[src/rtl/wb_block_master_if.sv]
// Signal bundle for wb_block_master: local command/stream side plus the Wishbone master bus.
// The master modport is the block's view; the slave modport is the view of whatever drives it.
interface wb_block_master_if #(
    parameter int unsigned AW = 3,
    parameter int unsigned DW = 32,
    parameter int unsigned LW = 3
);
    // Command
    logic          START_I;
    logic          WRITE_I;
    logic [AW-1:0] BASE_I;
    logic [LW-1:0] LEN_I;
    logic          BUSY_O;
    logic          DONE_O;
    logic          ERR_O;

    // Handshakes: a write beat moves when WR_VLD_I is high and WR_RDY_O pulses in the same
    // cycle; RD_VLD_O is a one-cycle pulse with no back-pressure; a Wishbone beat completes
    // on the cycle where STB_O and ACK_I are both high.
    logic [DW-1:0] WR_DAT_I;
    logic          WR_VLD_I;
    logic          WR_RDY_O;
    logic [DW-1:0] RD_DAT_O;
    logic          RD_VLD_O;

    // Wishbone
    logic [AW-1:0] ADR_O;
    logic [DW-1:0] DAT_O;
    logic [DW-1:0] DAT_I;
    logic          WE_O;
    logic          STB_O;
    logic          CYC_O;
    logic          ACK_I;

    modport master (
        input  START_I, WRITE_I, BASE_I, LEN_I, WR_DAT_I, WR_VLD_I, DAT_I, ACK_I,
        output BUSY_O, DONE_O, ERR_O, WR_RDY_O, RD_DAT_O, RD_VLD_O,
        output ADR_O, DAT_O, WE_O, STB_O, CYC_O
    );

    modport slave (
        output START_I, WRITE_I, BASE_I, LEN_I, WR_DAT_I, WR_VLD_I, DAT_I, ACK_I,
        input  BUSY_O, DONE_O, ERR_O, WR_RDY_O, RD_DAT_O, RD_VLD_O,
        input  ADR_O, DAT_O, WE_O, STB_O, CYC_O
    );
endinterface

[src/rtl/wb_block_master.sv]
// Wishbone classic-cycle master running address-incrementing block reads/writes.
// Optional ACK watchdog enabled by defining WB_MASTER_TIMEOUT_EN.
module wb_block_master #(
    parameter int unsigned AW  = 3,
    parameter int unsigned DW  = 32,
    parameter int unsigned LW  = 3,
    parameter int unsigned TMO = 15
) (
    input  logic              CLK_I,
    input  logic              RST_I,
    wb_block_master_if.master bus,
    output logic [2:0]        DBG_STATE_O
);
    typedef enum logic [2:0] {
        S_IDLE = 3'd0,
        S_REQ  = 3'd1,
        S_WAIT = 3'd2,
        S_GAP  = 3'd3,
        S_DONE = 3'd4
    } state_e;

    state_e        state_q;
    logic          we_q;
    logic [AW-1:0] adr_q;
    logic [DW-1:0] dat_q;
    logic [LW-1:0] cnt_q;
    logic          last_q;
    logic          stb_q;
    logic          busy_q;
    logic          done_q;
    logic [DW-1:0] rd_dat_q;
    logic          rd_vld_q;
    logic          can_issue;

    // A read can always be issued; a write waits for stream data.
    assign can_issue = !we_q || bus.WR_VLD_I;

`ifdef WB_MASTER_TIMEOUT_EN
    localparam int unsigned TW = (TMO > 1) ? $clog2(TMO) : 1;
    logic [TW-1:0] tmo_q;
    logic          err_q;
`endif

    always_ff @(posedge CLK_I) begin
        if (RST_I) begin
            state_q  <= S_IDLE;
            we_q     <= 1'b0;
            adr_q    <= '0;
            dat_q    <= '0;
            cnt_q    <= '0;
            last_q   <= 1'b0;
            stb_q    <= 1'b0;
            busy_q   <= 1'b0;
            done_q   <= 1'b0;
            rd_dat_q <= '0;
            rd_vld_q <= 1'b0;
`ifdef WB_MASTER_TIMEOUT_EN
            tmo_q    <= '0;
            err_q    <= 1'b0;
`endif
        end else begin
            done_q   <= 1'b0;
            rd_vld_q <= 1'b0;
            case (state_q)
                S_IDLE: begin
                    if (bus.START_I) begin
                        we_q    <= bus.WRITE_I;
                        adr_q   <= bus.BASE_I;
                        cnt_q   <= bus.LEN_I;
                        busy_q  <= 1'b1;
                        state_q <= S_REQ;
`ifdef WB_MASTER_TIMEOUT_EN
                        err_q   <= 1'b0;
`endif
                    end
                end
                S_REQ: begin
                    if (can_issue) begin
                        stb_q   <= 1'b1;
                        dat_q   <= we_q ? bus.WR_DAT_I : dat_q;
                        state_q <= S_WAIT;
`ifdef WB_MASTER_TIMEOUT_EN
                        tmo_q   <= '0;
`endif
                    end
                end
                S_WAIT: begin
                    if (bus.ACK_I) begin
                        stb_q   <= 1'b0;
                        adr_q   <= adr_q + 1'b1;
                        cnt_q   <= cnt_q - 1'b1;
                        last_q  <= (cnt_q == '0);
                        state_q <= S_GAP;
                        if (!we_q) begin
                            rd_dat_q <= bus.DAT_I;
                            rd_vld_q <= 1'b1;
                        end
                    end
`ifdef WB_MASTER_TIMEOUT_EN
                    else if (tmo_q == TW'(TMO - 1)) begin
                        // Abandon the whole command; the stalled beat is not reported.
                        stb_q   <= 1'b0;
                        err_q   <= 1'b1;
                        busy_q  <= 1'b0;
                        done_q  <= 1'b1;
                        state_q <= S_DONE;
                    end else begin
                        tmo_q <= tmo_q + 1'b1;
                    end
`endif
                end
                S_GAP: begin
                    // The GAP cycle doubles as the request slot for the next beat.
                    if (last_q) begin
                        busy_q  <= 1'b0;
                        done_q  <= 1'b1;
                        state_q <= S_DONE;
                    end else if (can_issue) begin
                        stb_q   <= 1'b1;
                        dat_q   <= we_q ? bus.WR_DAT_I : dat_q;
                        state_q <= S_WAIT;
`ifdef WB_MASTER_TIMEOUT_EN
                        tmo_q   <= '0;
`endif
                    end else begin
                        state_q <= S_REQ;
                    end
                end
                S_DONE: begin
                    state_q <= S_IDLE;
                end
                default: begin
                    state_q <= S_IDLE;
                end
            endcase
        end
    end

    assign bus.BUSY_O   = busy_q;
    assign bus.DONE_O   = done_q;
    assign bus.WR_RDY_O = (state_q == S_WAIT) && stb_q && we_q && bus.ACK_I;
    assign bus.RD_DAT_O = rd_dat_q;
    assign bus.RD_VLD_O = rd_vld_q;
    assign bus.ADR_O    = adr_q;
    assign bus.DAT_O    = dat_q;
    assign bus.WE_O     = stb_q && we_q;
    assign bus.STB_O    = stb_q;
    assign bus.CYC_O    = stb_q;
    assign DBG_STATE_O  = state_q;

`ifdef WB_MASTER_TIMEOUT_EN
    assign bus.ERR_O = err_q;
`else
    // TMO has no effect without the watchdog.
    localparam logic TmoSet = (TMO != 0);
    assign bus.ERR_O = TmoSet & 1'b0;
`endif
endmodule

[src/flat_wrapper.sv]
// flat-port wrapper written by rule: the top's interface ports become plain ports
module wb_block_master_flat 
#(
    parameter int unsigned AW  = 3,
    parameter int unsigned DW  = 32,
    parameter int unsigned LW  = 3,
    parameter int unsigned TMO = 15
)
  (CLK_I, RST_I, DBG_STATE_O, bus_START_I, bus_WRITE_I, bus_BASE_I, bus_LEN_I, bus_WR_DAT_I, bus_WR_VLD_I, bus_DAT_I, bus_ACK_I, bus_BUSY_O, bus_DONE_O, bus_ERR_O, bus_WR_RDY_O, bus_RD_DAT_O, bus_RD_VLD_O, bus_ADR_O, bus_DAT_O, bus_WE_O, bus_STB_O, bus_CYC_O);
  wb_block_master_if #(.AW(AW), .DW(DW), .LW(LW)) bus_i ();
  input  logic CLK_I;
  input  logic RST_I;
  output logic [2:0] DBG_STATE_O;
  input wire logic [$bits(bus_i.START_I)-1:0] bus_START_I;
  input wire logic [$bits(bus_i.WRITE_I)-1:0] bus_WRITE_I;
  input wire logic [$bits(bus_i.BASE_I)-1:0] bus_BASE_I;
  input wire logic [$bits(bus_i.LEN_I)-1:0] bus_LEN_I;
  input wire logic [$bits(bus_i.WR_DAT_I)-1:0] bus_WR_DAT_I;
  input wire logic [$bits(bus_i.WR_VLD_I)-1:0] bus_WR_VLD_I;
  input wire logic [$bits(bus_i.DAT_I)-1:0] bus_DAT_I;
  input wire logic [$bits(bus_i.ACK_I)-1:0] bus_ACK_I;
  output wire logic [$bits(bus_i.BUSY_O)-1:0] bus_BUSY_O;
  output wire logic [$bits(bus_i.DONE_O)-1:0] bus_DONE_O;
  output wire logic [$bits(bus_i.ERR_O)-1:0] bus_ERR_O;
  output wire logic [$bits(bus_i.WR_RDY_O)-1:0] bus_WR_RDY_O;
  output wire logic [$bits(bus_i.RD_DAT_O)-1:0] bus_RD_DAT_O;
  output wire logic [$bits(bus_i.RD_VLD_O)-1:0] bus_RD_VLD_O;
  output wire logic [$bits(bus_i.ADR_O)-1:0] bus_ADR_O;
  output wire logic [$bits(bus_i.DAT_O)-1:0] bus_DAT_O;
  output wire logic [$bits(bus_i.WE_O)-1:0] bus_WE_O;
  output wire logic [$bits(bus_i.STB_O)-1:0] bus_STB_O;
  output wire logic [$bits(bus_i.CYC_O)-1:0] bus_CYC_O;
  assign bus_i.START_I = bus_START_I;
  assign bus_i.WRITE_I = bus_WRITE_I;
  assign bus_i.BASE_I = bus_BASE_I;
  assign bus_i.LEN_I = bus_LEN_I;
  assign bus_i.WR_DAT_I = bus_WR_DAT_I;
  assign bus_i.WR_VLD_I = bus_WR_VLD_I;
  assign bus_i.DAT_I = bus_DAT_I;
  assign bus_i.ACK_I = bus_ACK_I;
  assign bus_BUSY_O = bus_i.BUSY_O;
  assign bus_DONE_O = bus_i.DONE_O;
  assign bus_ERR_O = bus_i.ERR_O;
  assign bus_WR_RDY_O = bus_i.WR_RDY_O;
  assign bus_RD_DAT_O = bus_i.RD_DAT_O;
  assign bus_RD_VLD_O = bus_i.RD_VLD_O;
  assign bus_ADR_O = bus_i.ADR_O;
  assign bus_DAT_O = bus_i.DAT_O;
  assign bus_WE_O = bus_i.WE_O;
  assign bus_STB_O = bus_i.STB_O;
  assign bus_CYC_O = bus_i.CYC_O;
  wb_block_master #(.AW(AW), .DW(DW), .LW(LW), .TMO(TMO)) u_core (.CLK_I(CLK_I), .RST_I(RST_I), .bus(bus_i), .DBG_STATE_O(DBG_STATE_O));
endmodule
[config.mk]
export PLATFORM = ihp-sg13g2
export DESIGN_NAME = wb_block_master_flat
export DESIGN_NICKNAME = d
export VERILOG_FILES = /design/src/rtl/wb_block_master_if.sv /design/src/rtl/wb_block_master.sv /design/src/flat_wrapper.sv
export SDC_FILE = /design/constraint.sdc
export NUM_CORES = 1
export LEC_CHECK = 0
export ABC_CLOCK_PERIOD_IN_PS = 2100
export BUFFER_PORTS_ARGS = -buffer_cell sg13g2_buf_2
export CAP_MARGIN = 20
export CORE_AREA = 20 20 127 183
export CTS_CLUSTER_SIZE = 8
export DETAILED_ROUTE_END_ITERATION = 10
export DIE_AREA = 0 0 147 203
export PLACE_DENSITY = 0.78
export REMOVE_ABC_BUFFERS = 1
export SYNTH_ARGS = -nofsm -noshare
export SYNTH_HDL_FRONTEND = slang
export SYNTH_SLANG_ARGS = --single-unit
export TNS_END_PERCENT = 10
[constraint.sdc]
create_clock -name CLK_I -period 2.1 [get_ports CLK_I]
set_input_delay 0.105 -clock CLK_I [delete_from_list [all_inputs] [get_ports CLK_I]]
set_output_delay 0.105 -clock CLK_I [all_outputs]
set_load 0.1 [all_outputs]
---- After elaboration in Yosys (flattened, before gate mapping) ----
Index checks and enable logic that the tools add are counted.
operators by class
  mux-type cells .......................... 25
  equality and inequality tests ........... 8
  bitwise logic cells ..................... 4
  $add $sub $neg .......................... 2
  reduce and logical (&&, ||, !) cells .... 22
operators with widths
  kind                 number
  $mux 32              3
  $pmux 32 s2          1
  $mux 3               8
  $reduce_and 3->1     5
  $pmux 3 s2           2
  $pmux 3 s4           1
  $mux 1               7
  $eq 3x2->1 const B   2
  $logic_not 3->1      2
  $ne 2x2->1 const B   3
  $reduce_and 2->1     3
  $reduce_bool 2->1    3
  $logic_and 1x1->1    4
  $ne 2x1->1 const B   2
  $not 1->1            4
  $add 3x1->3 const B  1
  $eq 3x1->1 const B   1
  $pmux 1 s3           1
  $reduce_bool 3->1    1
  $reduce_or 3->1      1
  $sub 3x1->3 const B  1
  $mux 2               1
  $pmux 1 s2           1
  $reduce_or 2->1      1
  2 further kinds      2
word-level totals
  output and inout port bits .............. 78
  register bits after elaboration ......... 79

---- Longest topological paths before layout ----
Gate-level depths: netlist of run 1.
  word-level depth ........................ 5
  gate-level depth with buffers ........... 7
  gate-level depth less buffers ........... 4

---- Worst setup path after synthesis of run 1 ----
No wires, ideal clock.
  path type ............................... register to output
  start point ............................. register u_core.stb_q (netlist: u_core.bus.CYC_O)
  end point ............................... output port bus_WR_RDY_O
  arrival time ............................ 1.355 ns
  slack ................................... 0.640 ns
  cell stages (with the launch flop) ...... 3
  required time ........................... 1.995 ns
  cells stage by stage .................... dfrbpq_1 -> and2_1 -> and2_1
between the ends
  longest elaborated chain between the ends .. 3
ends and longest elaborated chain
  what                            line                    RTL
  from (decl)                     wb_block_master.sv:28   logic stb_q;
  from (signal assigned)          wb_block_master.sv:52   stb_q <= 1'b0;
  from (signal assigned)          wb_block_master.sv:79   stb_q <= 1'b1;
  from (signal assigned)          wb_block_master.sv:89   stb_q <= 1'b0;
  $logic_and 1x1->1 (3 in a row)  wb_block_master.sv:141  assign bus.WR_RDY_O = (state_q == S_WAIT) && stb_q && we_q && bus.ACK_I;
  to (decl)                       flat_wrapper.sv:25      output wire logic [$bits(bus_i.WR_RDY_O)-1:0] bus_WR_RDY_O;
No other way between the ends.

---- Final worst setup path of run 1 ----
  start point ............................. register u_core.state_q[2] (netlist: u_core.DBG_STATE_O[2])
  end point ............................... register u_core.dat_q[21] (netlist: u_core.bus.DAT_O[21])
between the ends
  longest elaborated chain between the ends .. 3
  elaborated cells between the ends (all ways) .. 6
ends and longest elaborated chain
  what                                                              line                    RTL
  from (decl)                                                       wb_block_master.sv:22   state_e state_q;
  from (signal assigned)                                            wb_block_master.sv:46   state_q <= S_IDLE;
  from (signal assigned)                                            wb_block_master.sv:71   state_q <= S_REQ;
  from (signal assigned)                                            wb_block_master.sv:81   state_q <= S_WAIT;
  $eq 3x2->1 / $eq 3x1->1 (equally long branches)                   wb_block_master.sv:64   case (state_q)
  $ne 2x2->1 (no line) / $reduce_bool 2->1 (equally long branches)  n/a
  $reduce_and 2->1 (no line)                                        n/a
  to (signal assigned)                                              wb_block_master.sv:80   dat_q <= we_q ? bus.WR_DAT_I : dat_q;
  to (signal assigned)                                              wb_block_master.sv:120  dat_q <= we_q ? bus.WR_DAT_I : dat_q;
  to (decl)                                                         wb_block_master.sv:25   logic [DW-1:0] dat_q;
Parallel ways exist; a longest one is shown, timed or not.
A chain may end at the register's enable or synchronous reset.

==> results of run 1 <==
## synth_stat cells, types with 2 or more instances
library cell  count
dfrbpq_1         79
nand2_1          99
nand2b_1         39
nand2_2           2
a21oi_1          77
buf_4             2
o21ai_1           9
inv_1             3
and2_1            3
buf_1            11
nor2_1            6
nand3_1           5
buf_8            10
nor2b_1           7
nor3_1            7
nor4_1            4
a21o_1            3
buf_2             5
## per-layer routing
| metal | vias up | track usage (%) | part of all wire (%) |
|---|---|---|---|
| Metal1 | 1915 | - | - |
| Metal2 | 1689 | 22.6 | 60 |
| Metal3 | 101 | 10.1 | 37 |
| Metal4 | 2 | 0.305 | 3.2 |
| Metal5 | - | 0 | 0.0057 |
## per-stage QoR
step,std cells,cell area (um^2),hold slack (ns)
6_report,712,10400,0.0299
5_1_grt,712,10400,0.0376
4_1_cts,712,10400,0.00681
3_5_place_dp,626,8540,0.280
3_3_place_gp,626,8540,0.276
2_1_floorplan,435,6840,0.158
## registers in the layout, indices dropped and copies added (netlist names)
| name | flops |
|---|---|
| u_core.bus.DAT_O | 32 |
| u_core.bus.RD_DAT_O | 32 |
| u_core.DBG_STATE_O | 3 |
| u_core.bus.ADR_O | 3 |
| u_core.cnt_q | 3 |
| u_core.bus.BUSY_O | 1 |
| u_core.bus.CYC_O | 1 |
| u_core.bus.DONE_O | 1 |
| u_core.bus.RD_VLD_O | 1 |
| u_core.last_q | 1 |
| u_core.we_q | 1 |
## cells by family (layout without fill, tap and decap cells)
kind of cell           count (synthesis)  in the layout  share of synthesized area (%)
muxes                                  2              2                          0.572
AOI/OAI and AO/OA                     91             91                           12.7
other                                  2             80                          0.218
and+or+nand+nor                      179            179                           22.2
buffers and inverters                 32            281                           6.21
DFF                                   79             79                           58.1
## cell type report
| class | count | area (um^2) |
|---|---|---|
| clock buffer | 17 | 749 |
| clock inverter | 1 | 5.44 |
| tie | 80 | 581 |
| inverter | 4 | 23.6 |
| timing repair buffer | 259 | 2810 |
| sequential | 79 | 3870 |
| multi-input combinational | 272 | 2370 |
| fill | 833 | 6510 |
## power by group
part	total (uW)	switching, uW	internal (uW)
Combinational	497	305	191
Sequential	2130	24.2	2110
Clock	1620	479	1140
## worst max-delay path, stage by stage (launching register included)
cell and delay [ns]:
dfrbpq_1 0.24, nor2b_1 0.12, and4_1 0.29, buf_1 0.18, buf_1 0.19, nand2_1 0.09, a21oi_1 0.07, dlygate4sd3_1 0.37
## final timing paths
check	end	slack, ns	cells after the start
worst max-delay path	u_core.bus.DAT_O[21]$_SDFFE_PP0P_	0.43	7
worst min-delay path	u_core.cnt_q[2]$_SDFFE_PP0P_	0.03	3
worst max register to register	u_core.bus.DAT_O[21]$_SDFFE_PP0P_	0.43	7
worst min register to register	u_core.bus.DAT_O[2]$_SDFFE_PP0P_	0.30	2
==> key figures, run 1 <==
Critical path
  – Critical path class: flop to flop
  – Crit path launch type: flop
  – Crit path max fanout: 8
  – CP endpoint kind: flop
  – CP arrival: approximately 1.8 ns
  – RR Startpoint: u_core.DBG_STATE_O[2]$_SDFFE_PP0P_
  – Crit. Startpoint: u_core.DBG_STATE_O[2]$_SDFFE_PP0P_
  – WP data required: roughly 2.3 ns

Placed design
  – HPWL Detailed: between 10000 and 15000 um
  – Port bufs: about 150
  – Dpl ws: 0.664 ns
  – GP Congestion: just under 0.6

Global route
  – Vias in the first global route: about 3700
  – Initial antenna violation count: 0
  – GR Overflow Total: 0
  – Tot GR Track Use: 7.86%
  – First-pass GRT wire length: 25900 um
  – Largest net degree at the start of global routing: 17

Timing
  – Clk_skew: between 0.01 and 0.015 ns
  – Worst-margin pin slew: roughly 0.45 ns
  – Shortest period the worst path allows: about 1.7 ns
  – Relative slew slack: 82.1%
  – Setup Viol. Count Final: 0
  – Fin. Hold Viols: 0
  – Setup TNS: 0 ns
  – Fmax: between 500 and 600 MHz
  – Pins over their fanout limit: 1
  – RSZ-0062 raised after global routing: false
  – Final worst-path cycle share: between 70 and 80%
  – Slew Viols, Final: 0
  – Worst Slack Setup Final: between 0.4 and 0.5 ns

Worst hold path
  – Min-Delay Path Class: input port to flop
  – Hold Startpoint: bus_LEN_I[2]

Drt
  – Drc violations: 0
  – First-pass DRT Iterations: 4
  – Wirelength per Cell: 24.6 um
  – Antenna-violating nets left: 0
  – DR vias/cell: 5.21
  – Drt total wl: ~18000 um
  – Metal4 WL: about 570 um
  – Vias: around 3700
  – Metal2 wire length: roughly 10000 um
  – DR WL Metal3: around 6400 um
  – Initial drt markers: ~180

Synth
  – Post-synthesis sequential area ratio: around three fifths
  – Syn avg cell area: about 17 um^2
  – Syn Std Cell Area: 6660 um^2
  – Netlist cell types: 32
  – Share of Yosys cell area claimed by the top area cell type: about three fifths
  – Post-synth top flop: dfrbpq_1
  – Warning count from the yosys run: 1
  – Yosys reg bits: just under 80
  – Cell count after synthesis: a little under 400
  – Synth top area cells: dfrbpq_1 (58%), nand2_1 (11%), a21oi_1 (10%)
  – Cell taking the most area after synthesis: dfrbpq_1

Power
  – P_leak: 0.493 uW
  – Peak supply drop: 20.2 mV
  – PwrDens: 408 nW/um^2
  – Pwr Total: between 4000 and 5000 uW

Floorplan
  – Ports: ~150
  – Core Box Area: about 17000 um^2
  – Tap cells: 0
  – Die height: between 200 and 250 um
  – Initial Utilization: around two fifths
  – Row count: 42
  – Die width: around 150 um
  – Die area: ~30000 um^2

Clock network
  – Num CTS Buffers: 17
  – Later-pin clock latency in the skew report: 0.30 ns
  – Post-cts resize count: 0
  – Root Buffer: buf_8
  – CTS tree: done
  – CTS max path bufs: 2
  – Post-CTS setup buffer count: 0
  – Cts hold-fix bufs: 68
  – Clock sink count: 79
  – Clk pin slew, worst setup/hold paths: about 0.03 ns
  – H-tree depth: 4

Status
  – Failing checks: fanout limit
  – Status: complete, but fails checks

Layout
  – Core Util, Final: between 60% and 70%
  – ANT cells: 0
  – Nets: 789
  – Share of layout cells above drive strength 1: approximately 25%
  – Area grow syn2layout: 56.1%
  – Most frequent cells in the layout: buf_2 (154), nand2_1 (99), dfrbpq_1 (79), tiehi (79), a21oi_1 (77)
  – Commonest non-fill, non-tap cell in the layout: buf_2

Run
  – Max-cap violations: 0
Note: power is estimated with default switching activity, not from simulation.
==> run 2, diff against run 1 <==
ABC_CLOCK_PERIOD_IN_PS = 1400   (was 2100)
PLACE_DENSITY = 0.81   (was 0.78)
clock period = 1.4 ns   (was 2.1 ns; I/O delays follow)
==> key figures, run 2 (same netlist as run 1, synthesis figures left out) <==
Layout
  – Most frequent cells in the layout: buf_2 (157), nand2_1 (99), dfrbpq_1 (79), tiehi (79), a21oi_1 (77) (was buf_2 (154), nand2_1 (99), dfrbpq_1 (79), tiehi (79), a21oi_1 (77))
  – Filler cells: 833 (unchanged)
  – Multi-input logic area: 2370 um^2 (unchanged)
  – Commonest non-fill, non-tap cell in the layout: buf_2 (unchanged)
  – Reg area: 3870 um^2 (unchanged)
  – ANT cells: 0 (unchanged)
  – Core Util, Final: 62.1% (was 61.5%)
  – Nets: 799 (was 789)
  – Area grow syn2layout: 57.6% (was 56.1%)
  – Fin area: 10500 um^2 (was 10400 um^2)
  – Share of layout cells above drive strength 1: 25.5% (was 25.4%)

Critical path
  – Crit path max fanout: 8 (unchanged)
  – CP max-delay cell: dfrbpq_1 (was dlygate4sd3_1)
  – CP max stage delay: 0.24 ns (was 0.37 ns)
  – Reg2reg end: u_core.bus.RD_DAT_O[5]$_SDFFE_PP0P_ (was u_core.bus.DAT_O[21]$_SDFFE_PP0P_)
  – Crit. Startpoint: u_core.DBG_STATE_O[1]$_SDFFE_PP0P_ (was u_core.DBG_STATE_O[2]$_SDFFE_PP0P_)
  – Critical path class: flop to output pin (was flop to flop)
  – CP endpoint kind: output pin (was flop)
  – Crit path launch type: flop (unchanged)
  – WP data required: 1.33 ns (was 2.27 ns)
  – Worst R2R Setup Slack: 0.17 ns (was 0.43 ns)
  – Worst setup path end: bus_WR_RDY_O (was u_core.bus.DAT_O[21]$_SDFFE_PP0P_)
  – CP arrival: 1.25 ns (was 1.84 ns)
  – RR Startpoint: u_core.DBG_STATE_O[2]$_SDFFE_PP0P_ (unchanged)
  – Worst r2r path cells: 7 (unchanged)
  – Cell Chain, Critical Path: inv_2 > buf_1 > nor3_2 > and2_1 > buf_2 (was nor2b_1 > and4_1 > buf_1 > buf_1 > nand2_1 > a21oi_1 > dlygate4sd3_1)

Drt
  – Initial drt markers: 147 (was 175)
  – Wirelength per Cell: 24.5 um (was 24.6 um)
  – DR vias/cell: 5.15 (was 5.21)
  – First-pass DRT Iterations: 4 (unchanged)
  – Drt total wl: 17700 um (was 17500 um)
  – Vias: 3720 (was 3707)
  – Antenna-violating nets left: 0 (unchanged)
  – Drc violations: 0 (unchanged)

Clock network
  – Root Buffer: buf_8 (unchanged)
  – Post-CTS setup buffer count: 0 (unchanged)
  – Clock sink count: 79 (unchanged)
  – H-tree depth: 4 (unchanged)
  – CTS tree: done (unchanged)
  – Later-pin clock latency in the skew report: 0.29 ns (was 0.30 ns)
  – Post-cts resize count: 0 (unchanged)
  – CTS max path bufs: 2 (unchanged)
  – Num CTS Buffers: 17 (unchanged)
  – Clk pin slew, worst setup/hold paths: 0.03 ns (about the same)

Timing
  – Pins over their fanout limit: 1 (unchanged)
  – Final worst-path cycle share: a little over nine tenths
  – Worst Slack Setup Final: 0.0820 ns (was 0.431 ns)
  – Shortest period the worst path allows: around 1.3 ns
  – Clk_skew: 0.00226 ns (was 0.0109 ns)
  – Worst-margin pin slew: 0.232 ns (was 0.449 ns)
  – Fin. Hold Viols: 0 (unchanged)
  – Relative slew slack: 90.8% (was 82.1%)
  – RSZ-0062 raised after global routing: false (unchanged)
  – Setup Viol. Count Final: 0 (unchanged)
  – Fmax: approximately 760 MHz
  – Slew Viols, Final: 0 (unchanged)

Power
  – PwrDens: 607 nW/um^2 (was 408 nW/um^2)
  – Peak supply drop: 8.88 mV (was 20.2 mV)
  – P_leak: 0.487 uW (was 0.493 uW)
  – Pwr Total: 6370 uW (was 4250 uW)

Status
  – Status: complete, but fails checks (unchanged)
  – Failing checks: fanout limit (unchanged)

Global route
  – First-pass GRT wire length: 26600 um (was 25900 um)
  – Largest net degree at the start of global routing: 17 (unchanged)
  – Tot GR Track Use: 8.06% (was 7.86%)
  – Initial antenna violation count: 0 (unchanged)
  – Vias in the first global route: 3685 (was 3666)
  – GR Overflow Total: 0 (unchanged)

Placed design
  – Area after DPL: 8590 um^2 (was 8540 um^2)
  – Dpl ws: 0.166 ns (was 0.664 ns)
  – HPWL Detailed: 13300 um (was 12700 um)
  – Port bufs: 152 (unchanged)
  – GP Congestion: 0.575 (was 0.579)

Floorplan
  – Row count: 42 (unchanged)
  – Ports: 154 (unchanged)
  – Initial Utilization: 39.4% (unchanged)
  – Tap cells: 0 (unchanged)
  – Die width: 147 um (unchanged)
  – Die area: 29800 um^2 (unchanged)
  – Die height: 203 um (unchanged)
  – Core Box Area: 16900 um^2 (unchanged)

Run
  – Max-cap violations: 0 (unchanged)

Worst hold path
  – Min-Delay Path Class: input port to flop (unchanged)
[run 2: changes by cell type in the layout (fill, tap and decap cells not counted), sizes merged]
| cell | delta |
|---|---|
| buf | +7 |
| dlygate4sd3 | +3 |
[run 2: how the worst min path moves through the flow]
stage                  start                                    to  cells past startpoint
2_1_floorplan          RST_I      u_core.bus.ADR_O[0]$_SDFFE_PP0P_                      1
3_3_place_gp   bus_DAT_I[28]  u_core.bus.RD_DAT_O[28]$_SDFFE_PP0P_                      3
3_5_place_dp    bus_DAT_I[4]   u_core.bus.RD_DAT_O[4]$_SDFFE_PP0P_                      3
4_1_cts        bus_BASE_I[1]      u_core.bus.ADR_O[1]$_SDFFE_PP0P_                      3
5_1_grt        bus_BASE_I[1]      u_core.bus.ADR_O[1]$_SDFFE_PP0P_                      3
6_report       bus_BASE_I[1]      u_core.bus.ADR_O[1]$_SDFFE_PP0P_                      3
[run 2: worst max-delay path, delay by kind of cell (launching register included)]
family | cells | cell delay, ns
flip-flops | 1 | 0.24
buffers and inverters | 3 | 0.42
AND/OR/NAND/NOR | 2 | 0.29
[run 2: final cells by class]
| class | count | area share, % |
|---|---|---|
| sequential | 79 | 36.9 |
| timing repair buffer | 269 | 27.7 |
| multi-input combinational | 272 | 22.5 |
| clock buffer | 17 | 7.14 |
| tie | 80 | 5.53 |
| inverter | 4 | 0.225 |
| clock inverter | 1 | 0.0518 |
[run 2: what timing repair did]
action                     4_1_cts  5_1_grt
hold buffers                    71        0
setup endpoints to repair        0        0
hold endpoints to repair        70        0
[run 2: metal layers]
metal   global-route usage [%]  vias to the layer above  wire length (um)  part of all wire, %
Metal5                       0                        -                 0                    0
Metal4                   0.336                        0               462                  2.6
Metal3                    10.4                       88              6730                   38
Metal2                    23.1                     1705             10500                   59
Metal1                       -                     1927                 -                    -
[run 2: where the power goes]
group	switching, uW	internal (uW)	total (uW)
clock	705	1710	2410
combinational	466	295	761
sequential	36.5	3160	3200
[run 2: stage by stage]
step | setup TNS [ns] | instances | hold WS [ns]
2_1_floorplan | -47.39 | 435 | 0.123
3_5_place_dp | 0 | 633 | 0.246
5_1_grt | 0 | 722 | 0.0218
4_1_cts | 0 | 722 | 0.0183
6_report | 0 | 722 | 0.0322
3_3_place_gp | 0 | 633 | 0.240
==> run 3, diff against run 2 <==
CORE_AREA = 20 20 121 174   (was 20 20 127 183)
DIE_AREA = 0 0 141 194   (was 0 0 147 203)
PLACE_DENSITY = 0.88   (was 0.81)
==> key figures, run 3 (same netlist as run 1, synthesis figures left out) <==
Drt
  – Wirelength per Cell: 25.6 um (was 24.5 um)
  – Vias: 3827 (was 3720)
  – Initial drt markers: 364 (was 147)
  – Antenna-violating nets left: 0 (unchanged)
  – First-pass DRT Iterations: 4 (unchanged)
  – Drc violations: 0 (unchanged)
  – Drt total wl: 18400 um (was 17700 um)
  – DR vias/cell: 5.34 (was 5.15)

Critical path
  – RR Startpoint: u_core.DBG_STATE_O[2]$_SDFFE_PP0P_ (unchanged)
  – Worst R2R Setup Slack: 0.12 ns (was 0.17 ns)
  – Cell Chain, Critical Path: inv_2 > buf_1 > nor3_2 > and2_1 > buf_2 (unchanged)
  – CP max stage delay: 0.23 ns (was 0.24 ns)
  – Crit path launch type: flop (unchanged)
  – Critical path class: flop to output pin (unchanged)
  – Crit path max fanout: 8 (unchanged)
  – CP arrival: 1.23 ns (was 1.25 ns)
  – WP data required: 1.33 ns (about the same)
  – Crit. Startpoint: u_core.DBG_STATE_O[1]$_SDFFE_PP0P_ (unchanged)
  – Reg2reg end: u_core.bus.DAT_O[7]$_SDFFE_PP0P_ (was u_core.bus.RD_DAT_O[5]$_SDFFE_PP0P_)
  – CP max-delay cell: dfrbpq_1 (unchanged)
  – Worst r2r path cells: 6 (was 7)
  – CP endpoint kind: output pin (unchanged)

Timing
  – Setup Viol. Count Final: 0 (unchanged)
  – RSZ-0062 raised after global routing: false (unchanged)
  – Slew Viols, Final: 0 (unchanged)
  – Final worst-path cycle share: 93.0% (was 94.1%)
  – Worst Slack Setup Final: 0.0977 ns (was 0.0820 ns)
  – Relative slew slack: 90.8% (about the same)
  – Fin. Hold Viols: 0 (unchanged)
  – Fmax: 768 MHz (was 759 MHz)
  – Hold slack: 0.0257 ns (was 0.0322 ns)
  – Shortest period the worst path allows: 1.30 ns (was 1.32 ns)
  – Pins over their fanout limit: 1 (unchanged)
  – Clk_skew: 0.00380 ns (was 0.00226 ns)
  – Worst-margin pin slew: 0.231 ns (was 0.232 ns)

Power
  – Peak supply drop: 11.2 mV (was 8.88 mV)
  – P_leak: 0.383 uW (was 0.487 uW)
  – Clock share of power: 38.0% (was 37.9%)
  – Sw Share: 19.1% (was 19.0%)
  – Internal power: 5160 uW (about the same)
  – Seq pwr share: 50.1% (was 50.2%)
  – PwrDens: 609 nW/um^2 (was 607 nW/um^2)
  – Combinational Power Share: 11.9% (about the same)
  – Switch Pwr: 1220 uW (was 1210 uW)

Global route
  – Initial antenna violation count: 0 (unchanged)
  – Vias in the first global route: 3745 (was 3685)
  – GR Overflow Total: 0 (unchanged)
  – Tot GR Track Use: 9.15% (was 8.06%)
  – First-pass GRT wire length: 26900 um (was 26600 um)
  – Largest net degree at the start of global routing: 17 (unchanged)

Clock network
  – Later-pin clock latency in the skew report: 0.29 ns (about the same)
  – CTS max path bufs: 2 (unchanged)
  – Root Buffer: buf_8 (unchanged)
  – H-tree depth: 4 (unchanged)
  – Clock sink count: 79 (unchanged)
  – Post-CTS setup buffer count: 0 (unchanged)
  – CTS tree: done (unchanged)
  – Clk pin slew, worst setup/hold paths: 0.03 ns (about the same)
  – Num CTS Buffers: 17 (unchanged)

Layout
  – Filler cells: 706 (was 833)
  – Share of layout cells above drive strength 1: 25.8% (was 25.5%)
  – Fin area: 10500 um^2 (about the same)
  – ANT cells: 0 (unchanged)
  – Core Util, Final: 68.7% (was 62.1%)
  – Most frequent cells in the layout: buf_2 (155), nand2_1 (99), dfrbpq_1 (79), tiehi (79), a21oi_1 (77) (was buf_2 (157), nand2_1 (99), dfrbpq_1 (79), tiehi (79), a21oi_1 (77))
  – Reg area: 3870 um^2 (unchanged)
  – Multi-input logic area: 2370 um^2 (about the same)
  – Area grow syn2layout: 57.2% (was 57.6%)
  – Finished Layout Cells: 717 (was 722)
  – Commonest non-fill, non-tap cell in the layout: buf_2 (unchanged)
  – Nets: 794 (was 799)

Worst hold path
  – Hold Path Sink: u_core.bus.ADR_O[1]$_SDFFE_PP0P_ (unchanged)
  – Min-Delay Path Class: input port to flop (unchanged)
  – Worst hold stages: 3 (unchanged)
  – Hold Startpoint: bus_BASE_I[1] (unchanged)

Floorplan
  – Tap cells: 0 (unchanged)
  – Die area: 27400 um^2 (was 29800 um^2)
  – Ports: 154 (unchanged)
  – Core Box Area: 15200 um^2 (was 16900 um^2)
  – Row count: 40 (was 42)
  – Die height: 194 um (was 203 um)
  – Initial Utilization: 43.7% (was 39.4%)
  – Die width: 141 um (was 147 um)

Status
  – Status: complete, but fails checks (unchanged)
  – Failing checks: fanout limit (unchanged)

Placed design
  – Port bufs: 152 (unchanged)
  – Area after DPL: 8590 um^2 (about the same)
  – HPWL Detailed: 13000 um (was 13300 um)
  – GP Congestion: 0.568 (was 0.575)
  – Placed Instances: 630 (was 633)
  – Dpl ws: 0.105 ns (was 0.166 ns)

Run
  – Max-cap violations: 0 (unchanged)
## run 3: changes by cell type in the layout (fill, tap and decap cells not counted), sizes merged
cell,delta
buf,-3
dlygate4sd3,-2
## run 3: area by class of cell
class | instances | share of cell area (%)
Sequential cell | 79 | 36.9
Timing Repair Buffer | 264 | 27.5
Multi-Input combinational cell | 272 | 22.6
Clock buffer | 17 | 7.15
Tie cell | 80 | 5.54
Inverter | 4 | 0.225
Clock inverter | 1 | 0.0520
## run 3: how the worst max path moves through the flow
stage                                      endpoint  slack (ns)  cells after the start
3_3_place_gp   u_core.bus.RD_DAT_O[14]$_SDFFE_PP0P_        0.27                      7
5_1_grt           u_core.bus.DAT_O[29]$_SDFFE_PP0P_       0.007                      6
3_5_place_dp       u_core.bus.DAT_O[7]$_SDFFE_PP0P_        0.11                      6
2_1_floorplan   u_core.bus.RD_DAT_O[0]$_SDFFE_PP0P_       -0.95                      4
6_report                               bus_WR_RDY_O         0.1                      5
4_1_cts                                bus_WR_RDY_O        0.09                      5
## run 3: through the flow
stage / setup TNS [ns] / power [uW]
finish: 0 / 6380
global route: 0 / 6550
CTS: 0 / 6410
detailed placement: 0 / 3850
global placement: 0 / 3830
floorplan: -47.39 / 3630
## run 3: what timing repair did
item / CTS / global route
endpoints found under the hold margin: 69 / 0
hold buffers: 69 / 0
gates resized for setup: 0 / 1
setup endpoints to repair: 0 / 4
## run 3: critical path: cells and delay by family (launching register included)
| kind | cells | cell delay (ns) |
|---|---|---|
| buffers and inverters | 3 | 0.41 |
| AND/OR/NAND/NOR | 2 | 0.29 |
| flip-flops | 1 | 0.23 |
## run 3: layer usage
metal	GRT usage, %	routed length, um	up-vias
Metal1	-	-	1930
Metal5	0	0	-
Metal2	27.5	10800	1732
Metal4	0.401	1180	0
Metal3	11.0	6440	165
## run 3: power groups by stage
stage | registers [uW] | logic, uW | clock network [uW]
floorplan | 3440 | 188 | 0
global placement | 3220 | 615 | 0
detailed placement | 3220 | 625 | 0
CTS | 3190 | 746 | 2470
global route | 3200 | 804 | 2550
finish | 3200 | 761 | 2430
